This run uses the ASAP7 PDK with modified .lib files. The gates' delay, capacitance and power values were changed, so the results differ from those of the original ASAP7. The other PDK files (.lef, .gds, wire RC) are unchanged.

### src/rtl/lgn_pkg.sv
// Shared constants and FSM state type for the logic-gate-network classifier front end.
package lgn_pkg;
  localparam int unsigned INPUTS = 256;
  localparam int unsigned BYTE_W = 8;
  localparam int unsigned BEATS  = INPUTS / BYTE_W;
  localparam int unsigned CNT_W  = (BEATS > 1) ? $clog2(BEATS) : 1;

  typedef enum logic {
    IDLE = 1'b0,
    LOAD = 1'b1
  } state_e;
endpackage

### src/rtl/lgn_input_loader.sv
// Assembles byte beats into a double-buffered binary image and pulses frame_valid on commit.
module lgn_input_loader #(
  parameter int unsigned INPUTS = lgn_pkg::INPUTS,
  parameter int unsigned BYTE_W = lgn_pkg::BYTE_W,
  localparam int unsigned BEATS = INPUTS / BYTE_W,
  localparam int unsigned CNT_W = (BEATS > 1) ? $clog2(BEATS) : 1
) (
  input  logic              clk,
  input  logic              rst,
  input  logic [BYTE_W-1:0] in_data,
  input  logic              in_valid,
  input  logic              in_sof,
  output logic [INPUTS-1:0] frame_out,
  output logic              frame_valid,
  output logic              busy,
  output logic [CNT_W-1:0]  beat_idx,
  output logic              sync_err,
  output logic [7:0]        frame_cnt
);
  import lgn_pkg::*;

  localparam logic [CNT_W-1:0] LAST_IDX = CNT_W'(BEATS - 1);
  localparam logic [CNT_W-1:0] ONE_IDX  = CNT_W'(1);

  state_e              state_q, state_d;
  logic [INPUTS-1:0]   sh_q, sh_d;
  logic [INPUTS-1:0]   frame_q, frame_d;
  logic [CNT_W-1:0]    idx_q, idx_d;
  logic                fv_q, fv_d;
  logic                serr_q, serr_d;
  logic [7:0]          cnt_q, cnt_d;
  logic [INPUTS+BYTE_W-1:0] sh_cat;
  logic                accept;
  logic                commit;

  always_comb begin
    state_d = state_q;
    sh_d    = sh_q;
    frame_d = frame_q;
    idx_d   = idx_q;
    cnt_d   = cnt_q;
    fv_d    = 1'b0;
    serr_d  = 1'b0;
    accept  = 1'b0;
    commit  = 1'b0;
    // Concatenation instead of a part-select keeps the shift legal when BEATS == 1.
    sh_cat  = {sh_q, in_data};

    if (in_valid) begin
      unique case (state_q)
        IDLE: begin
          if (in_sof) begin
            accept = 1'b1;
            if (BEATS == 1) begin
              commit = 1'b1;
            end else begin
              state_d = LOAD;
              idx_d   = ONE_IDX;
            end
          end else begin
            serr_d = 1'b1;
          end
        end
        LOAD: begin
          accept = 1'b1;
          if (in_sof) begin
            serr_d = 1'b1;
            idx_d  = ONE_IDX;
          end else if (idx_q == LAST_IDX) begin
            commit = 1'b1;
          end else begin
            idx_d = idx_q + ONE_IDX;
          end
        end
      endcase
    end

    if (accept) begin
      sh_d = sh_cat[INPUTS-1:0];
    end

    if (commit) begin
      frame_d = sh_cat[INPUTS-1:0];
      cnt_d   = cnt_q + 8'd1;
      idx_d   = '0;
      state_d = IDLE;
      fv_d    = 1'b1;
    end
  end

  always_ff @(posedge clk or posedge rst) begin
    if (rst) begin
      state_q <= IDLE;
      sh_q    <= '0;
      frame_q <= '0;
      idx_q   <= '0;
      cnt_q   <= '0;
      fv_q    <= 1'b0;
      serr_q  <= 1'b0;
    end else begin
      state_q <= state_d;
      sh_q    <= sh_d;
      frame_q <= frame_d;
      idx_q   <= idx_d;
      cnt_q   <= cnt_d;
      fv_q    <= fv_d;
      serr_q  <= serr_d;
    end
  end

  assign frame_out   = frame_q;
  assign frame_valid = fv_q;
  assign busy        = (state_q == LOAD);
  assign beat_idx    = idx_q;
  assign sync_err    = serr_q;
  assign frame_cnt   = cnt_q;
endmodule

### config.mk
export PLATFORM = asap7
export DESIGN_NAME = lgn_input_loader
export DESIGN_NICKNAME = d
export VERILOG_FILES = /design/src/rtl/lgn_pkg.sv /design/src/rtl/lgn_input_loader.sv
export SDC_FILE = /design/constraint.sdc
export NUM_CORES = 1
export LEC_CHECK = 0
export ABC_CLOCK_PERIOD_IN_PS = 1370
export BC_NLDM_LIB_FILES = /design/modified/asap7sc7p5t_AO_RVT_FF_nldm_211120.lib /design/modified/asap7sc7p5t_INVBUF_RVT_FF_nldm_220122.lib /design/modified/asap7sc7p5t_OA_RVT_FF_nldm_211120.lib /design/modified/asap7sc7p5t_SIMPLE_RVT_FF_nldm_211120.lib /design/modified/asap7sc7p5t_SEQ_RVT_FF_nldm_220123.lib
export BUFFER_PORTS_ARGS = -buffer_cell BUFx2_ASAP7_75t_R
export CORE_ASPECT_RATIO = 0.5
export CORE_MARGIN = 1
export CORE_UTILIZATION = 35
export CORNER = BC
export DETAILED_ROUTE_END_ITERATION = 7
export GPL_TIMING_DRIVEN = 0
export PLACE_DENSITY = 0.56
export SLEW_MARGIN = 20
export SYNTH_ARGS = -nofsm -noshare
export SYNTH_HDL_FRONTEND = slang
export SYNTH_SLANG_ARGS = --single-unit
### constraint.sdc
# times in ps, capacitances in fF
create_clock -name clk -period 1370 [get_ports clk]
set_input_delay 137 -clock clk [delete_from_list [all_inputs] [get_ports clk]]
set_output_delay 137 -clock clk [all_outputs]
set_load 5 [all_outputs]
### asap7_excerpts/config.mk
# From asap7/config.mk (excerpt)
# The design's config.mk overrides what is set with ?=.
export DONT_USE_CELLS          = *x1p*_ASAP7* *xp*_ASAP7*
export DONT_USE_CELLS          += SDF* ICG*
export IO_PLACER_H             ?= M4
export IO_PLACER_V             ?= M5
export PLACE_DENSITY ?= 0.60
export MIN_ROUTING_LAYER       ?= M2
export MIN_CLK_ROUTING_LAYER   ?= M4
export MAX_ROUTING_LAYER       ?= M7
### asap7_excerpts/tech.lef
# From asap7/lef/asap7_tech_1x_201209.lef (excerpt)
LAYER M1
  TYPE ROUTING ;
  DIRECTION VERTICAL ;
  PITCH 0.036 ;
  WIDTH 0.018 ;
END M1
LAYER M2
  TYPE ROUTING ;
  DIRECTION HORIZONTAL ;
  WIDTH 0.018 ;
  PITCH 0.045 0.036 ;
END M2
LAYER M3
  TYPE ROUTING ;
  DIRECTION VERTICAL ;
  PITCH 0.036 ;
  WIDTH 0.018 ;
END M3
LAYER M4
  TYPE ROUTING ;
  DIRECTION HORIZONTAL ;
  PITCH 0.048 ;
  WIDTH 0.024 ;
END M4
LAYER M5
  TYPE ROUTING ;
  DIRECTION VERTICAL ;
  PITCH 0.048 ;
  WIDTH 0.024 ;
END M5
LAYER M6
  TYPE ROUTING ;
  DIRECTION HORIZONTAL ;
  PITCH 0.064 ;
  WIDTH 0.032 ;
END M6
LAYER M7
  TYPE ROUTING ;
  DIRECTION VERTICAL ;
  PITCH 0.064 ;
  WIDTH 0.032 ;
  TYPE ROUTING ;
  DIRECTION VERTICAL ;
END M7
# From asap7/lef/asap7sc7p5t_28_R_1x_220121a.lef (excerpt)
SITE asap7sc7p5t
  CLASS CORE ;
  SIZE 0.054 BY 0.270 ;
END asap7sc7p5t
### asap7_excerpts/setRC.tcl
# From asap7/setRC.tcl (excerpt)
# kohm/um and fF/um, for estimates until the routed wires are extracted.
set_layer_rc -layer M2 -resistance 4.62311E-02 -capacitance 1.84542E-01
set_layer_rc -layer M3 -resistance 3.63251E-02 -capacitance 1.53955E-01
set_layer_rc -layer M4 -resistance 2.03083E-02 -capacitance 1.89434E-01
set_layer_rc -layer M5 -resistance 1.93005E-02 -capacitance 1.71593E-01
set_layer_rc -layer M6 -resistance 1.18619E-02 -capacitance 1.76146E-01
set_layer_rc -layer M7 -resistance 1.25311E-02 -capacitance 1.47030E-01
set_wire_rc -signal -resistance 3.23151E-02 -capacitance 1.73323E-01
set_wire_rc -clock -resistance 5.13971E-02 -capacitance 1.44549E-01
### asap7_excerpts/modified/cells.lib
/* modified .lib (not the original values) */
/* An excerpt, not the whole library; the values are the modified ones that the flow read. Cells:
   for some kinds of gate, the type with the most total area after synthesis of the first run. Some
   cells of the worst setup path after layout of the first run are included. Delay tables are given
   for some arcs of that path, cut to the rows and columns near its slews and loads. The other
   tables are samples, cut to their first index points. Units and nominal conditions, the same in
   each file, are given once. Everything else is left out. */
/* /design/modified/asap7sc7p5t_AO_RVT_FF_nldm_211120.lib (modified) */
library (asap7sc7p5t_AO_RVT_FF_nldm_211120) {
  delay_model : table_lookup;
  capacitive_load_unit (1,ff);
  leakage_power_unit : "1pW";
  time_unit : "1ps";
  voltage_unit : "1V";
  input_threshold_pct_fall : 50;
  input_threshold_pct_rise : 50;
  nom_voltage : 0.77;
  output_threshold_pct_fall : 50;
  output_threshold_pct_rise : 50;
  slew_lower_threshold_pct_fall : 10;
  slew_lower_threshold_pct_rise : 10;
  slew_upper_threshold_pct_fall : 90;
  slew_upper_threshold_pct_rise : 90;
  lu_table_template (delay_template_7x7_x1) {
    variable_1 : input_net_transition;
    variable_2 : total_output_net_capacitance;
  }
  power_lut_template (power_template_7x7_x1) {
    variable_1 : input_transition_time;
    variable_2 : total_output_net_capacitance;
  }
  cell (AOI21x1_ASAP7_75t_R) {
    area : 0.11664;
    leakage_power () {
      value : 45.2439;
    }
    pin (Y) {
      direction : output;
      function : "(!A1 * !B) + (!A2 * !B)";
      timing () {
        related_pin : "A1";
        timing_sense : negative_unate;
        timing_type : combinational;
        cell_rise (delay_template_7x7_x1) {
          index_1 ("5, 10, 20");
          index_2 ("0.36, 0.72, 1.44");
          values ( \
            "5.19228, 6.0938, 7.81151", \
            "6.01026, 7.01248, 8.75994", \
            "7.1294, 8.2834, 10.3437" \
          );
        }
      }
      internal_power () {
        related_pin : "B";
        when : "(!A1 * !A2)";
        rise_power (power_template_7x7_x1) {
          index_1 ("5, 10, 20");
          index_2 ("0.36, 0.72, 1.44");
          values ( \
            "0.331296, 0.336174, 0.341243", \
            "0.325721, 0.328427, 0.3332", \
            "0.330051, 0.331019, 0.332756" \
          );
        }
      }
    }
    pin (A1) {
      direction : input;
      capacitance : 1.57453;
    }
    pin (A2) {
      direction : input;
      capacitance : 1.38401;
    }
    pin (B) {
      direction : input;
      capacitance : 1.57686;
    }
  }
}
/* /design/modified/asap7sc7p5t_INVBUF_RVT_FF_nldm_220122.lib (modified) */
library (asap7sc7p5t_INVBUF_RVT_FF_nldm_211120) {
  lu_table_template (delay_template_7x7_x1) {
    variable_1 : input_net_transition;
    variable_2 : total_output_net_capacitance;
  }
  cell (BUFx12f_ASAP7_75t_R) {
    area : 0.26244;
    leakage_power () {
      value : 600.139;
    }
    pin (Y) {
      direction : output;
      function : "A";
    }
    pin (A) {
      direction : input;
      capacitance : 2.86193;
    }
  }
  cell (BUFx2_ASAP7_75t_R) {
    area : 0.0729;
    pin (Y) {
      direction : output;
      function : "A";
      timing () {
        related_pin : "A";
        timing_sense : positive_unate;
        timing_type : combinational;
        cell_rise (delay_template_7x7_x1) {
          index_1 ("20, 40, 80");
          index_2 ("2.88, 5.76");
          values ( \
            "13.3861, 16.2104", \
            "15.997, 18.8306", \
            "19.39, 22.2899" \
          );
        }
      }
    }
    pin (A) {
      direction : input;
      capacitance : 0.634746;
    }
  }
  cell (INVx1_ASAP7_75t_R) {
    area : 0.04374;
    leakage_power () {
      value : 27.0714;
    }
    pin (Y) {
      direction : output;
      function : "!A";
      timing () {
        related_pin : "A";
        timing_sense : negative_unate;
        timing_type : combinational;
        cell_rise (delay_template_7x7_x1) {
          index_1 ("40, 80");
          index_2 ("0.72, 1.44, 2.88, 5.76");
          values ( \
            "10.5402, 14.0014, 19.511, 27.8538", \
            "14.1668, 18.9191, 26.2635, 37.495" \
          );
        }
      }
    }
    pin (A) {
      direction : input;
      capacitance : 0.834134;
    }
  }
}
/* /design/modified/asap7sc7p5t_OA_RVT_FF_nldm_211120.lib (modified) */
library (asap7sc7p5t_OA_RVT_FF_nldm_211120) {
  lu_table_template (delay_template_7x7_x1) {
    variable_1 : input_net_transition;
    variable_2 : total_output_net_capacitance;
  }
  cell (OA21x2_ASAP7_75t_R) {
    area : 0.10206;
    leakage_power () {
      value : 94.7144;
    }
    pin (Y) {
      direction : output;
      function : "(A1 * B) + (A2 * B)";
      timing () {
        related_pin : "A1";
        timing_sense : positive_unate;
        timing_type : combinational;
        cell_rise (delay_template_7x7_x1) {
          index_1 ("5, 10");
          index_2 ("1.44, 2.88, 5.76");
          values ( \
            "18.9361, 22, 27.248", \
            "20.7055, 23.7701, 29.0141" \
          );
        }
      }
    }
    pin (A1) {
      direction : input;
      capacitance : 0.884251;
    }
    pin (A2) {
      direction : input;
      capacitance : 0.927341;
    }
    pin (B) {
      direction : input;
      capacitance : 0.909939;
    }
  }
}
/* /design/modified/asap7sc7p5t_SIMPLE_RVT_FF_nldm_211120.lib (modified) */
library (asap7sc7p5t_SIMPLE_RVT_FF_nldm_250407) {
  lu_table_template (delay_template_7x7) {
    variable_1 : input_net_transition;
    variable_2 : total_output_net_capacitance;
  }
  power_lut_template (power_template_7x7) {
    variable_1 : input_transition_time;
    variable_2 : total_output_net_capacitance;
  }
  cell (AND2x2_ASAP7_75t_R) {
    area : 0.08748;
    cell_leakage_power : 93.2173;
    leakage_power () {
      value : 93.2173;
    }
    pin (Y) {
      direction : output;
      function : "(A * B)";
      timing () {
        related_pin : "A";
        timing_sense : positive_unate;
        timing_type : combinational;
        cell_rise (delay_template_7x7) {
          index_1 ("5, 10, 20");
          index_2 ("1.44, 2.88");
          values ( \
            "10.7017, 12.5341", \
            "11.416, 13.2467", \
            "12.6908, 14.5312" \
          );
        }
      }
      internal_power () {
        related_pin : "B";
        rise_power (power_template_7x7) {
          index_1 ("5, 10, 20");
          index_2 ("1.44, 2.88, 5.76");
          values ( \
            "0.583249, 0.602726, 0.621472", \
            "0.574429, 0.591454, 0.612097", \
            "0.563331, 0.573861, 0.595973" \
          );
        }
      }
    }
    pin (A) {
      direction : input;
      capacitance : 0.797393;
    }
    pin (B) {
      direction : input;
      capacitance : 0.813586;
    }
  }
  cell (NAND2x1_ASAP7_75t_R) {
    area : 0.08748;
    cell_leakage_power : 88.3576;
    leakage_power () {
      value : 88.3576;
    }
    pin (Y) {
      direction : output;
      function : "(!A) + (!B)";
      timing () {
        related_pin : "A";
        timing_sense : negative_unate;
        timing_type : combinational;
        cell_rise (delay_template_7x7) {
          index_1 ("5, 10, 20");
          index_2 ("0.72, 1.44, 2.88");
          values ( \
            "5.42846, 6.83004, 9.55451", \
            "6.57579, 7.98574, 10.7288", \
            "8.60601, 10.2836, 13.1348" \
          );
        }
      }
    }
    pin (A) {
      direction : input;
      capacitance : 1.46741;
    }
    pin (B) {
      direction : input;
      capacitance : 1.46955;
    }
  }
  cell (NOR2x1_ASAP7_75t_R) {
    area : 0.08748;
    cell_leakage_power : 25.2301;
    leakage_power () {
      value : 25.2301;
    }
    pin (Y) {
      direction : output;
      function : "(!A * !B)";
      timing () {
        related_pin : "A";
        timing_sense : negative_unate;
        timing_type : combinational;
        cell_rise (delay_template_7x7) {
          index_1 ("5, 10, 20");
          index_2 ("0.72, 1.44");
          values ( \
            "8.44325, 10.794", \
            "9.95984, 12.3856", \
            "11.9137, 14.8059" \
          );
        }
      }
    }
    pin (A) {
      direction : input;
      capacitance : 1.24196;
    }
    pin (B) {
      direction : input;
      capacitance : 1.25878;
    }
  }
  cell (OR3x1_ASAP7_75t_R) {
    area : 0.08748;
    cell_leakage_power : 64.798;
    leakage_power () {
      value : 64.798;
    }
    pin (Y) {
      direction : output;
      function : "(A) + (B) + (C)";
      timing () {
        related_pin : "A";
        timing_sense : positive_unate;
        timing_type : combinational;
        cell_rise (delay_template_7x7) {
          index_1 ("5, 10, 20");
          index_2 ("0.72, 1.44");
          values ( \
            "7.68886, 9.2909", \
            "8.77199, 10.3761", \
            "10.2515, 11.8786" \
          );
        }
      }
    }
    pin (A) {
      direction : input;
      capacitance : 0.967469;
    }
    pin (B) {
      direction : input;
      capacitance : 0.907517;
    }
    pin (C) {
      direction : input;
      capacitance : 0.956477;
    }
  }
  cell (TIEHIx1_ASAP7_75t_R) {
    area : 0.04374;
    cell_leakage_power : 0.588095;
    leakage_power () {
      value : 0.588095;
    }
    pin (H) {
      direction : output;
      function : "1";
    }
  }
  cell (XNOR2x2_ASAP7_75t_R) {
    area : 0.16038;
    cell_leakage_power : 111.143;
    leakage_power () {
      value : 111.143;
    }
    pin (Y) {
      direction : output;
      function : "(A * B) + (!A * !B)";
      timing () {
        related_pin : "A";
        timing_sense : non_unate;
        timing_type : combinational;
        cell_rise (delay_template_7x7) {
          index_1 ("5, 10");
          index_2 ("1.44, 2.88, 5.76");
          values ( \
            "16.1735, 17.9421, 21.1173", \
            "17.0747, 18.8475, 22.0196" \
          );
        }
      }
    }
    pin (A) {
      direction : input;
      capacitance : 1.158;
    }
    pin (B) {
      direction : input;
      capacitance : 1.08534;
    }
  }
}
/* /design/modified/asap7sc7p5t_SEQ_RVT_FF_nldm_220123.lib (modified) */
library (asap7sc7p5t_SEQ_RVT_FF_nldm_220123) {
  lu_table_template (delay_template_7x7) {
    variable_1 : input_net_transition;
    variable_2 : total_output_net_capacitance;
  }
  power_lut_template (passive_power_template_7x1) {
    variable_1 : input_transition_time;
  }
  cell (DFFASRHQNx1_ASAP7_75t_R) {
    area : 0.37908;
    leakage_power () {
      value : 133.47;
    }
    pin (QN) {
      direction : output;
      function : "IQN";
      timing () {
        related_pin : "CLK";
        timing_sense : non_unate;
        timing_type : rising_edge;
        cell_fall (delay_template_7x7) {
          index_1 ("5, 10, 20");
          index_2 ("2.88, 5.76");
          values ( \
            "60.7836, 73.3069", \
            "62.7829, 75.3024", \
            "66.4288, 78.949" \
          );
        }
      }
    }
    pin (CLK) {
      direction : input;
      capacitance : 0.744665;
      internal_power () {
        when : "(!D * !RESETN * !SETN * !QN)";
        rise_power (passive_power_template_7x1) {
          index_1 ("5, 10, 20");
          values ( \
            "0.398055, 0.392295, 0.386717" \
          );
        }
      }
    }
    pin (D) {
      direction : input;
      capacitance : 0.922675;
    }
    pin (RESETN) {
      direction : input;
      capacitance : 1.18831;
    }
    pin (SETN) {
      direction : input;
      capacitance : 1.7234;
    }
    ff (IQN,IQNN) {
      clear : "!SETN";
      clocked_on : "CLK";
      next_state : "!D";
      preset : "!RESETN";
    }
  }
}
The following results are with the modified .lib, not the original.
-- Use of the excerpt's cells after synthesis of the first run
- instances and area (cell ; count ; area of all instances (um^2)):
    DFFASRHQNx1 ; 520 ; 197.122
    AOI21x1 ; 489 ; 57.037
    AND2x2 ; 490 ; 42.865
    INVx1 ; 276 ; 12.072
    BUFx12f ; 22 ; 5.774
    BUFx2 ; 73 ; 5.322
    OA21x2 ; 18 ; 1.837
    NAND2x1 ; 18 ; 1.575
    XNOR2x2 ; 4 ; 0.642
    OR3x1 ; 5 ; 0.437
    NOR2x1 ; 3 ; 0.262
    TIEHIx1 ; 1 ; 0.044
    other types (16) ; 47 ; 5.045
    all cells ; 1966 ; 330.033

-- Slew, load and delay along the final worst setup path of the first run
Loads are pin plus wire capacitance. Wire resistance can move a delay away from a plain table lookup.
- kind: reg-to-output
- clock arrival at the launching flip-flop: 50.4 ps
- arc by arc (cell ; timing arc ; edge in and out ; input wire delay (ps) ; input slew (ps) ; fanout ; load capacitance (fF) ; arc delay (ps)):
    DFFASRHQNx1 ; CLK->QN ; rise->fall ; 0.0 ; 14.8 ; 5 ; 5.43 ; 75.5
    INVx1 ; A->Y ; fall->rise ; 0.3 ; 52.4 ; 2 ; 2.60 ; 20.3
    BUFx2 ; A->Y ; rise->rise ; 0.3 ; 25.5 ; 1 ; 5.17 ; 16.1
- arrival time: 163.3 ps
- required time: 1233.0 ps
- slack: 1069.7 ps

The following results are with the modified .lib, not the original.
==> flow_summary_export.csv, run 1 <==
group,metric,value,unit
run_status,status,"finished, final reports clean",
finish,syn2layout_area_growth,20.7,%
floorplanning,die-area,1080,sq um
clocking,cts_tree,"built",
grt,grt_pass1_wl,10500,um
critical_path,end_kind,"primary output",
sta,worst_pin_slew,198,ps
power_and_ir_drop,p_leak,0.210,uW
sta,clock.fmax,3330,MHz
critical_path,worstSetupPathType,"flip-flop to primary output",
route,ant_nets,0,
hold_path,hold-path-endpoint,"frame_out[69]$_DFFE_PP0P_",
synth,yosysWarnings,1,
clocking,cts_num_sinks,520,
critical_path,cp_max_fo,5,
place,dp_slack,1061,ps
clocking,clockRootBuffer,"BUFx16f",
sta,min_period_over_period,21.9,%
finish,final_area,398,sq um
sta,hold_viol_final,0,
sta,fin_crit,300,ps
floorplanning,fp.dieW,45.4,um
clocking,clk_pin_slew_worst_paths,24,ps
hold_path,hold_class,"flip-flop to flip-flop",
clocking,htree_levels,1,
synth,synth.most_common_cell,"DFFASRHQNx1",
sta,finalMaxSlewViolations,0,
critical_path,regToRegSetupSlack,1117,ps
route,vias,19900,
power_and_ir_drop,p_int,1220,uW
finish,post-route-util,42.5,%
hold_path,holdPathStages,1,
sta,fin_tns_setup,0,ps
route,dr.first_iter.drc_count,392,
floorplanning,die_h,23.7,um
floorplanning,ios,284,
power_and_ir_drop,clockPowerShare,45.7,%
synth,synth_commonest_cells,"DFFASRHQNx1 (520), AND2x2 (490), AOI21x1 (489)",
synth,syn_area,330,sq um
synth,ys_seq_elements,520,
critical_path,rr_startpoint,"beat_idx[1]$_DFFE_PP0P_",
clocking,clockBufferDepth,3,
critical_path,crit_arrival,163,ps
sta,hold_ws,48.4,ps
clocking,clk_latency,53,ps
hold_path,hold_start,"sh_q[61]$_DFFE_PP0P_",
finish,nNetsFinal,2816,
critical_path,startpoint_type,"flip-flop",
synth,synth_top_area_share,59.7,%
grt,grt_max_degree,67,
power_and_ir_drop,seqPwrFrac,45.5,%
finish,diodes,0,
synth,ys_async_sr_fraction,100,%
clocking,hold_buffers,0,
clocking,cts_setup_buffers,0,
route,route.detailed.drc,0,
critical_path,worstReg2RegEnd,"frame_out[155]$_DFFE_PP0P_",
synth,ys_seq_area_share,59.7,%
power_and_ir_drop,powerDensity,4150,nW/um^2
power_and_ir_drop,swShare,26.3,%
grt,grt_overflow,0,
floorplanning,rows,80,
synth,synth_top_cell_by_area,"DFFASRHQNx1",
synth,syn_inst,1966,
floorplanning,coreArea,937,sq um
clocking,numCtsBuffers,27,
place,place_area,382,sq um
place,gp_congestion,0.537,
synth,synth_ff_type,"DFFASRHQNx1",
power_and_ir_drop,p_sw,435,uW
sta,rsz0062_at_grt,"false",
finish,drive_gt1_share,34.5,%
critical_path,crit_required,1233,ps
job,cap_violations,0,
power_and_ir_drop,vdd_drop_max,2.03,mV
sta,setup_viol,0,
synth,synthTopCellsByArea,"DFFASRHQNx1 (60%), AOI21x1 (17%), AND2x2 (13%)",
synth,synth.distinct_cells,28,
finish,final.fill_count,4608,
route,drt-vias-per-instance,6.58,
route,wire_per_inst,2.27,um
route,dr.pass1.iters,4,
power_and_ir_drop,power_frac_comb,8.8,%
sta,fin_skew,10.0,ps
sta,maxSlewHeadroom,38.0,%
place,hpwlAfterDp,5130,um
grt,grt_use_total,7.60,%
synth,syn_avg_cell_area,0.168,sq um
clocking,ctsResizeCount,0,
route,wirelength,6870,um
place,portBuffers,281,
critical_path,r2r.worst_path.cells,6,
floorplanning,initial_utilization,35.2,%
sta,timing.final.ws_setup,1070,ps
grt,grt_pass1_vias,18300,
## registers in the layout (all words and copies together), names as in the netlist
signal	flops
beat_idx	5
busy	1
frame_cnt	8
frame_out	256
frame_valid	1
sh_q	248
sync_err	1
## cell families after synthesis
family | synth area share, %
simple gates | 14.0
flops | 59.7
compound gates | 18.2
buf+inv | 7.67
xor+xnor | 0.402
other cells | 0.0133
## power groups by stage
stage | clock network, uW | registers (uW) | logic [uW]
finish | 755 | 753 | 145
global route | 780 | 756 | 152
CTS | 763 | 754 | 145
detailed placement | 0 | 768 | 145
global placement | 0 | 812 | 139
floorplan | 0 | 785 | 127
## critical path, cell delays in order, from the launching register on
cell	delay [ps]
DFFASRHQNx1	75
INVx1	20
BUFx2	16
## cells in the final DEF, fill, tap and decap left out, types with 18 or more instances in the layout
| cell | Yosys | final |
|---|---|---|
| AOI21x1 | 489 | 489 |
| OA21x2 | 18 | 18 |
| NAND2x1 | 18 | 18 |
| BUFx24 | 0 | 31 |
| BUFx12f | 22 | 22 |
| BUFx2 | 73 | 354 |
| AND2x2 | 490 | 490 |
| BUFx3 | 17 | 20 |
| INVx1 | 276 | 275 |
| DFFASRHQNx1 | 520 | 520 |
| TIEHIx1 | 1 | 520 |
## stage by stage
step           cells  power [uW]
2_1_floorplan   2485         912
3_3_place_gp    2967         951
3_5_place_dp    2976         913
4_1_cts         3025        1660
5_1_grt         3025        1690
6_report        3025        1650
## layer usage
metal  vias to the layer above  routed length [um]  part of all wire, %  global-route usage (%)
M6                           0                   0                    0                       0
M7                           -                   0                    0                       0
M3                         771                3620                   53                    16.6
M1                        7222                   -                    -                       -
M5                           2                 266                  3.9                    1.47
M2                       11600                2670                   39                    17.6
M4                         297                 317                  4.6                    1.27
## how the worst max path moves through the flow
stage | start | endpoint | slack [ps] | cells past startpoint
floorplan | rst | beat_idx[0]$_DFFE_PP0P_ | 577 | 1
global placement | rst | frame_out[33]$_DFFE_PP0P_ | 296 | 2
detailed placement | in_valid | frame_out[127]$_DFFE_PP0P_ | 1061 | 8
CTS | frame_cnt[0]$_DFFE_PP0P_ | frame_cnt[0] | 1065 | 2
global route | beat_idx[1]$_DFFE_PP0P_ | beat_idx[1] | 1063 | 2
finish | frame_cnt[0]$_DFFE_PP0P_ | frame_cnt[0] | 1070 | 2
## layout make-up
class	count	area (sq um)	share of cell area (%)
Multi-Input combinational cell	1052	108	27.0
Inverter	277	12.2	3.07
Clock inverter	8	0.656	0.165
Timing Repair Buffer	290	23.4	5.87
Buffer	116	13.2	3.30
Sequential cell	520	197	49.5
Clock buffer	41	15.7	3.94
Tie cell	520	22.7	5.71
Tap cell	201	5.86	1.47
No activity file was read; power rests on OpenSTA's default activity.
==> inputs of run 2 (changes only) <==
--- a/config.mk
+++ b/config.mk
@@ -5,7 +5,8 @@
 export SDC_FILE = /design/constraint.sdc
 export NUM_CORES = 1
 export LEC_CHECK = 0
-export ABC_CLOCK_PERIOD_IN_PS = 1370
+export ABC_AREA = 1
+export ABC_CLOCK_PERIOD_IN_PS = 300
 export BC_NLDM_LIB_FILES = /design/modified/asap7sc7p5t_AO_RVT_FF_nldm_211120.lib /design/modified/asap7sc7p5t_INVBUF_RVT_FF_nldm_220122.lib /design/modified/asap7sc7p5t_OA_RVT_FF_nldm_211120.lib /design/modified/asap7sc7p5t_SIMPLE_RVT_FF_nldm_211120.lib /design/modified/asap7sc7p5t_SEQ_RVT_FF_nldm_220123.lib
 export BUFFER_PORTS_ARGS = -buffer_cell BUFx2_ASAP7_75t_R
 export CORE_ASPECT_RATIO = 0.5
@@ -14,7 +15,7 @@
 export CORNER = BC
 export DETAILED_ROUTE_END_ITERATION = 7
 export GPL_TIMING_DRIVEN = 0
-export PLACE_DENSITY = 0.56
+export PLACE_DENSITY = 0.54
 export SLEW_MARGIN = 20
 export SYNTH_ARGS = -nofsm -noshare
 export SYNTH_HDL_FRONTEND = slang
==> constraint.sdc (replaced) <==
# times in ps, capacitances in fF
create_clock -name clk -period 300 [get_ports clk]
set_input_delay 30 -clock clk [delete_from_list [all_inputs] [get_ports clk]]
set_output_delay 30 -clock clk [all_outputs]
set_load 5 [all_outputs]
The following results are with the modified .lib, not the original.
==> run 2 against run 1 <==
Compared with the run above:
- design area up 0.19%
- critical endpoint is now frame_out[195]$_DFFE_PP0P_
- critical path depth up 8
- utilization up 0.78 points
- critical path type is now input port to async pin
- the flow now finishes with violations (max-slew violations)
==> flow_summary_export.csv, run 2 <==
group,metric,value,unit
critical_path,worstSetupPathType,"input port to async pin",
finish,layout_common_cells,"DFFASRHQNx1 (520), TIEHIx1 (520), AND3x1 (504)",
route,ant_nets,0,
floorplanning,die_h,23.6,um
route,m2_length,2950,um
grt,grt_pass1_wl,11600,um
run_status,violations,"max-slew violations",
sta,finalMaxSlewViolations,16,
synth,synth.distinct_cells,24,
finish,diodes,0,
route,vias,22700,
route,drt-vias-per-instance,6.83,
synth,syn_avg_cell_area,0.147,sq um
sta,clock.fmax,3390,MHz
synth,ys_seq_elements,520,
sta,hold_viol_final,0,
route,wire_per_inst,2.28,um
finish,post-route-util,43.3,%
critical_path,crit_arrival,373,ps
floorplanning,die-area,1070,sq um
run_status,status,"complete, but fails checks",
floorplanning,coreArea,921,sq um
place,hpwlAfterDp,5600,um
grt,grt_pass1_vias,20400,
synth,synth_compound_area_share,14.8,%
critical_path,end_kind,"async pin",
sta,fin_crit,295,ps
finish,drive_gt1_share,18.4,%
route,m3_length,3900,um
finish,final_area,399,sq um
power_and_ir_drop,fin_total_pwr,7190,uW
route,dr.first_iter.drc_count,587,
power_and_ir_drop,powerDensity,18000,nW/um^2
synth,yosysWarnings,1,
clocking,clockRootBuffer,"BUFx16f",
clocking,htree_levels,1,
place,gp_congestion,0.557,
finish,nNetsFinal,3117,
grt,grt_overflow,0,
job,cap_violations,0,
clocking,clk_latency,50,ps
synth,ys_seq_area_share,60.1,%
route,wirelength,7590,um
place,portBuffers,282,
sta,rsz0062_at_grt,"false",
route,dr.pass1.iters,6,
synth,yosys.area_share.xor_xnor,0.147,%
finish,largest_reg_flops,256,
sta,maxSlewHeadroom,-3.36,%
clocking,cts_setup_buffers,0,
synth,synth.most_common_cell,"DFFASRHQNx1",
sta,setup_viol,0,
synth,synth_commonest_cells,"DFFASRHQNx1 (520), AND3x1 (504), INVx1 (484)",
floorplanning,initial_utilization,35.6,%
clocking,numCtsBuffers,27,
clocking,clk_pin_slew_worst_paths,17,ps
floorplanning,fp.dieW,45.3,um
floorplanning,ios,284,
finish,finalNonFillerCells,3323,
sta,min_period_over_period,98.3,%
power_and_ir_drop,swShare,30.6,%
sta,fin_skew,6.99,ps
power_and_ir_drop,p_sw,2200,uW
power_and_ir_drop,clockPowerShare,45.7,%
power_and_ir_drop,vdd_drop_max,11.4,mV
route,wl_m4,493,um
grt,grt_max_degree,91,
synth,synth_top_area_share,60.1,%
synth,syn_area,328,sq um
synth,yosys.area_share.simple,14.5,%
grt,grt_use_total,8.39,%
sta,worst_pin_slew,331,ps
power_and_ir_drop,p_leak,0.171,uW
clocking,cts_tree,"built",
power_and_ir_drop,seqPwrFrac,37.5,%
place,dp_cells,3242,
synth,syn_inst,2237,
place,place_area,380,sq um
critical_path,cp_max_fo,81,
critical_path,crit_required,378,ps
synth,ys_async_sr_fraction,100,%
critical_path,startpoint_type,"input port",
hold_path,hold_class,"input port to flip-flop",
synth,synthAdderAreaFrac,0,%
synth,synthTopCellsByArea,"DFFASRHQNx1 (60%), AND3x1 (13%), AO21x1 (11%)",
power_and_ir_drop,p_int,4990,uW
synth,synth_ff_type,"DFFASRHQNx1",
finish,syn2layout_area_growth,21.8,%
clocking,cts_num_sinks,520,
synth,synth_comb_area_leader,"compound AO/OA/AOI/OAI gates",
power_and_ir_drop,power_frac_comb,16.8,%
synth,synth_top_cell_by_area,"DFFASRHQNx1",
route,route.detailed.drc,0,
clocking,clockBufferDepth,3,
floorplanning,rows,79,
[run 2: per-stage QoR]
step	hold slack, ps	setup slack (ps)	TNS, ps
2_1_floorplan	28.6	13.5	0
3_3_place_gp	40.8	-214	-58751
4_1_cts	0.256	77.3	0
3_5_place_dp	35.3	75.7	0
6_report	8.83	5.18	0
5_1_grt	2.27	18.6	0
[run 2: repair_timing]
item                                   in CTS  in global routing
hold buffers                               28                  0
endpoints found under the hold margin      60                  0
gates resized for setup                     0                  0
[run 2: area by class of cell]
cell class,instances,area (sq um)
Fill cell,4790,522
Tie cell,520,22.7
Multi-Input combinational cell,1062,96.3
Buffer,169,13.1
Timing Repair Buffer,320,27.0
Tap cell,198,5.77
Clock buffer,37,14.3
Clock inverter,12,1.34
Inverter,485,21.6
Sequential cell,520,197
[run 2: kinds of logic (layout without fill, tap and decap cells)]
kind of cell | after synthesis | after routing
compound gates | 520 | 520
flops | 520 | 520
simple gates | 539 | 539
other cells | 1 | 520
xor+xnor | 3 | 3
buf+inv | 654 | 1023
[run 2: power by group through the flow]
| stage | Sequential, uW | Clock, uW | Combinational [uW] |
|---|---|---|---|
| after detailed placement | 2750 | 0 | 1180 |
| after global placement | 2770 | 0 | 1150 |
| after global routing | 2700 | 3390 | 1260 |
| after floorplan | 2750 | 0 | 1010 |
| after CTS | 2700 | 3310 | 1190 |
| final | 2700 | 3280 | 1210 |
[run 2: path summary, 6_finish.rpt]
| path | depth (start not counted) | startpoint | slack, ps | to |
|---|---|---|---|---|
| max | 10 | rst | 5 | frame_out[195]$_DFFE_PP0P_ |
| min | 5 | in_data[6] | 9 | frame_out[6]$_DFFE_PP0P_ |
| max reg2reg | 7 | beat_idx[0]$_DFFE_PP0P_ | 68 | frame_out[46]$_DFFE_PP0P_ |
| min reg2reg | 1 | frame_out[254]$_DFFE_PP0P_ | 50 | frame_out[254]$_DFFE_PP0P_ |
| max in group clk | 7 | beat_idx[0]$_DFFE_PP0P_ | 68 | frame_out[46]$_DFFE_PP0P_ |
| min in group asynchronous | 6 | rst | 15 | frame_out[85]$_DFFE_PP0P_ |
[run 2: critical path, stage by stage]
cell and delay, ps:
BUFx2 7, BUFx2 8, BUFx2 8, BUFx2 17
CKINVDCx14 8, BUFx24 13, BUFx24 31, BUFx24 14
BUFx24 25, BUFx24 13
[run 2: per-layer routing]
metal / track usage [%] / vias to the layer above / part of all wire [%]
M7: 0 / - / 0
M6: 0 / 0 / 0
M5: 1.49 / 0 / 3.3
M4: 1.56 / 289 / 6.5
M3: 17.9 / 1152 / 51
M2: 19.9 / 12900 / 39
M1: - / 8322 / -
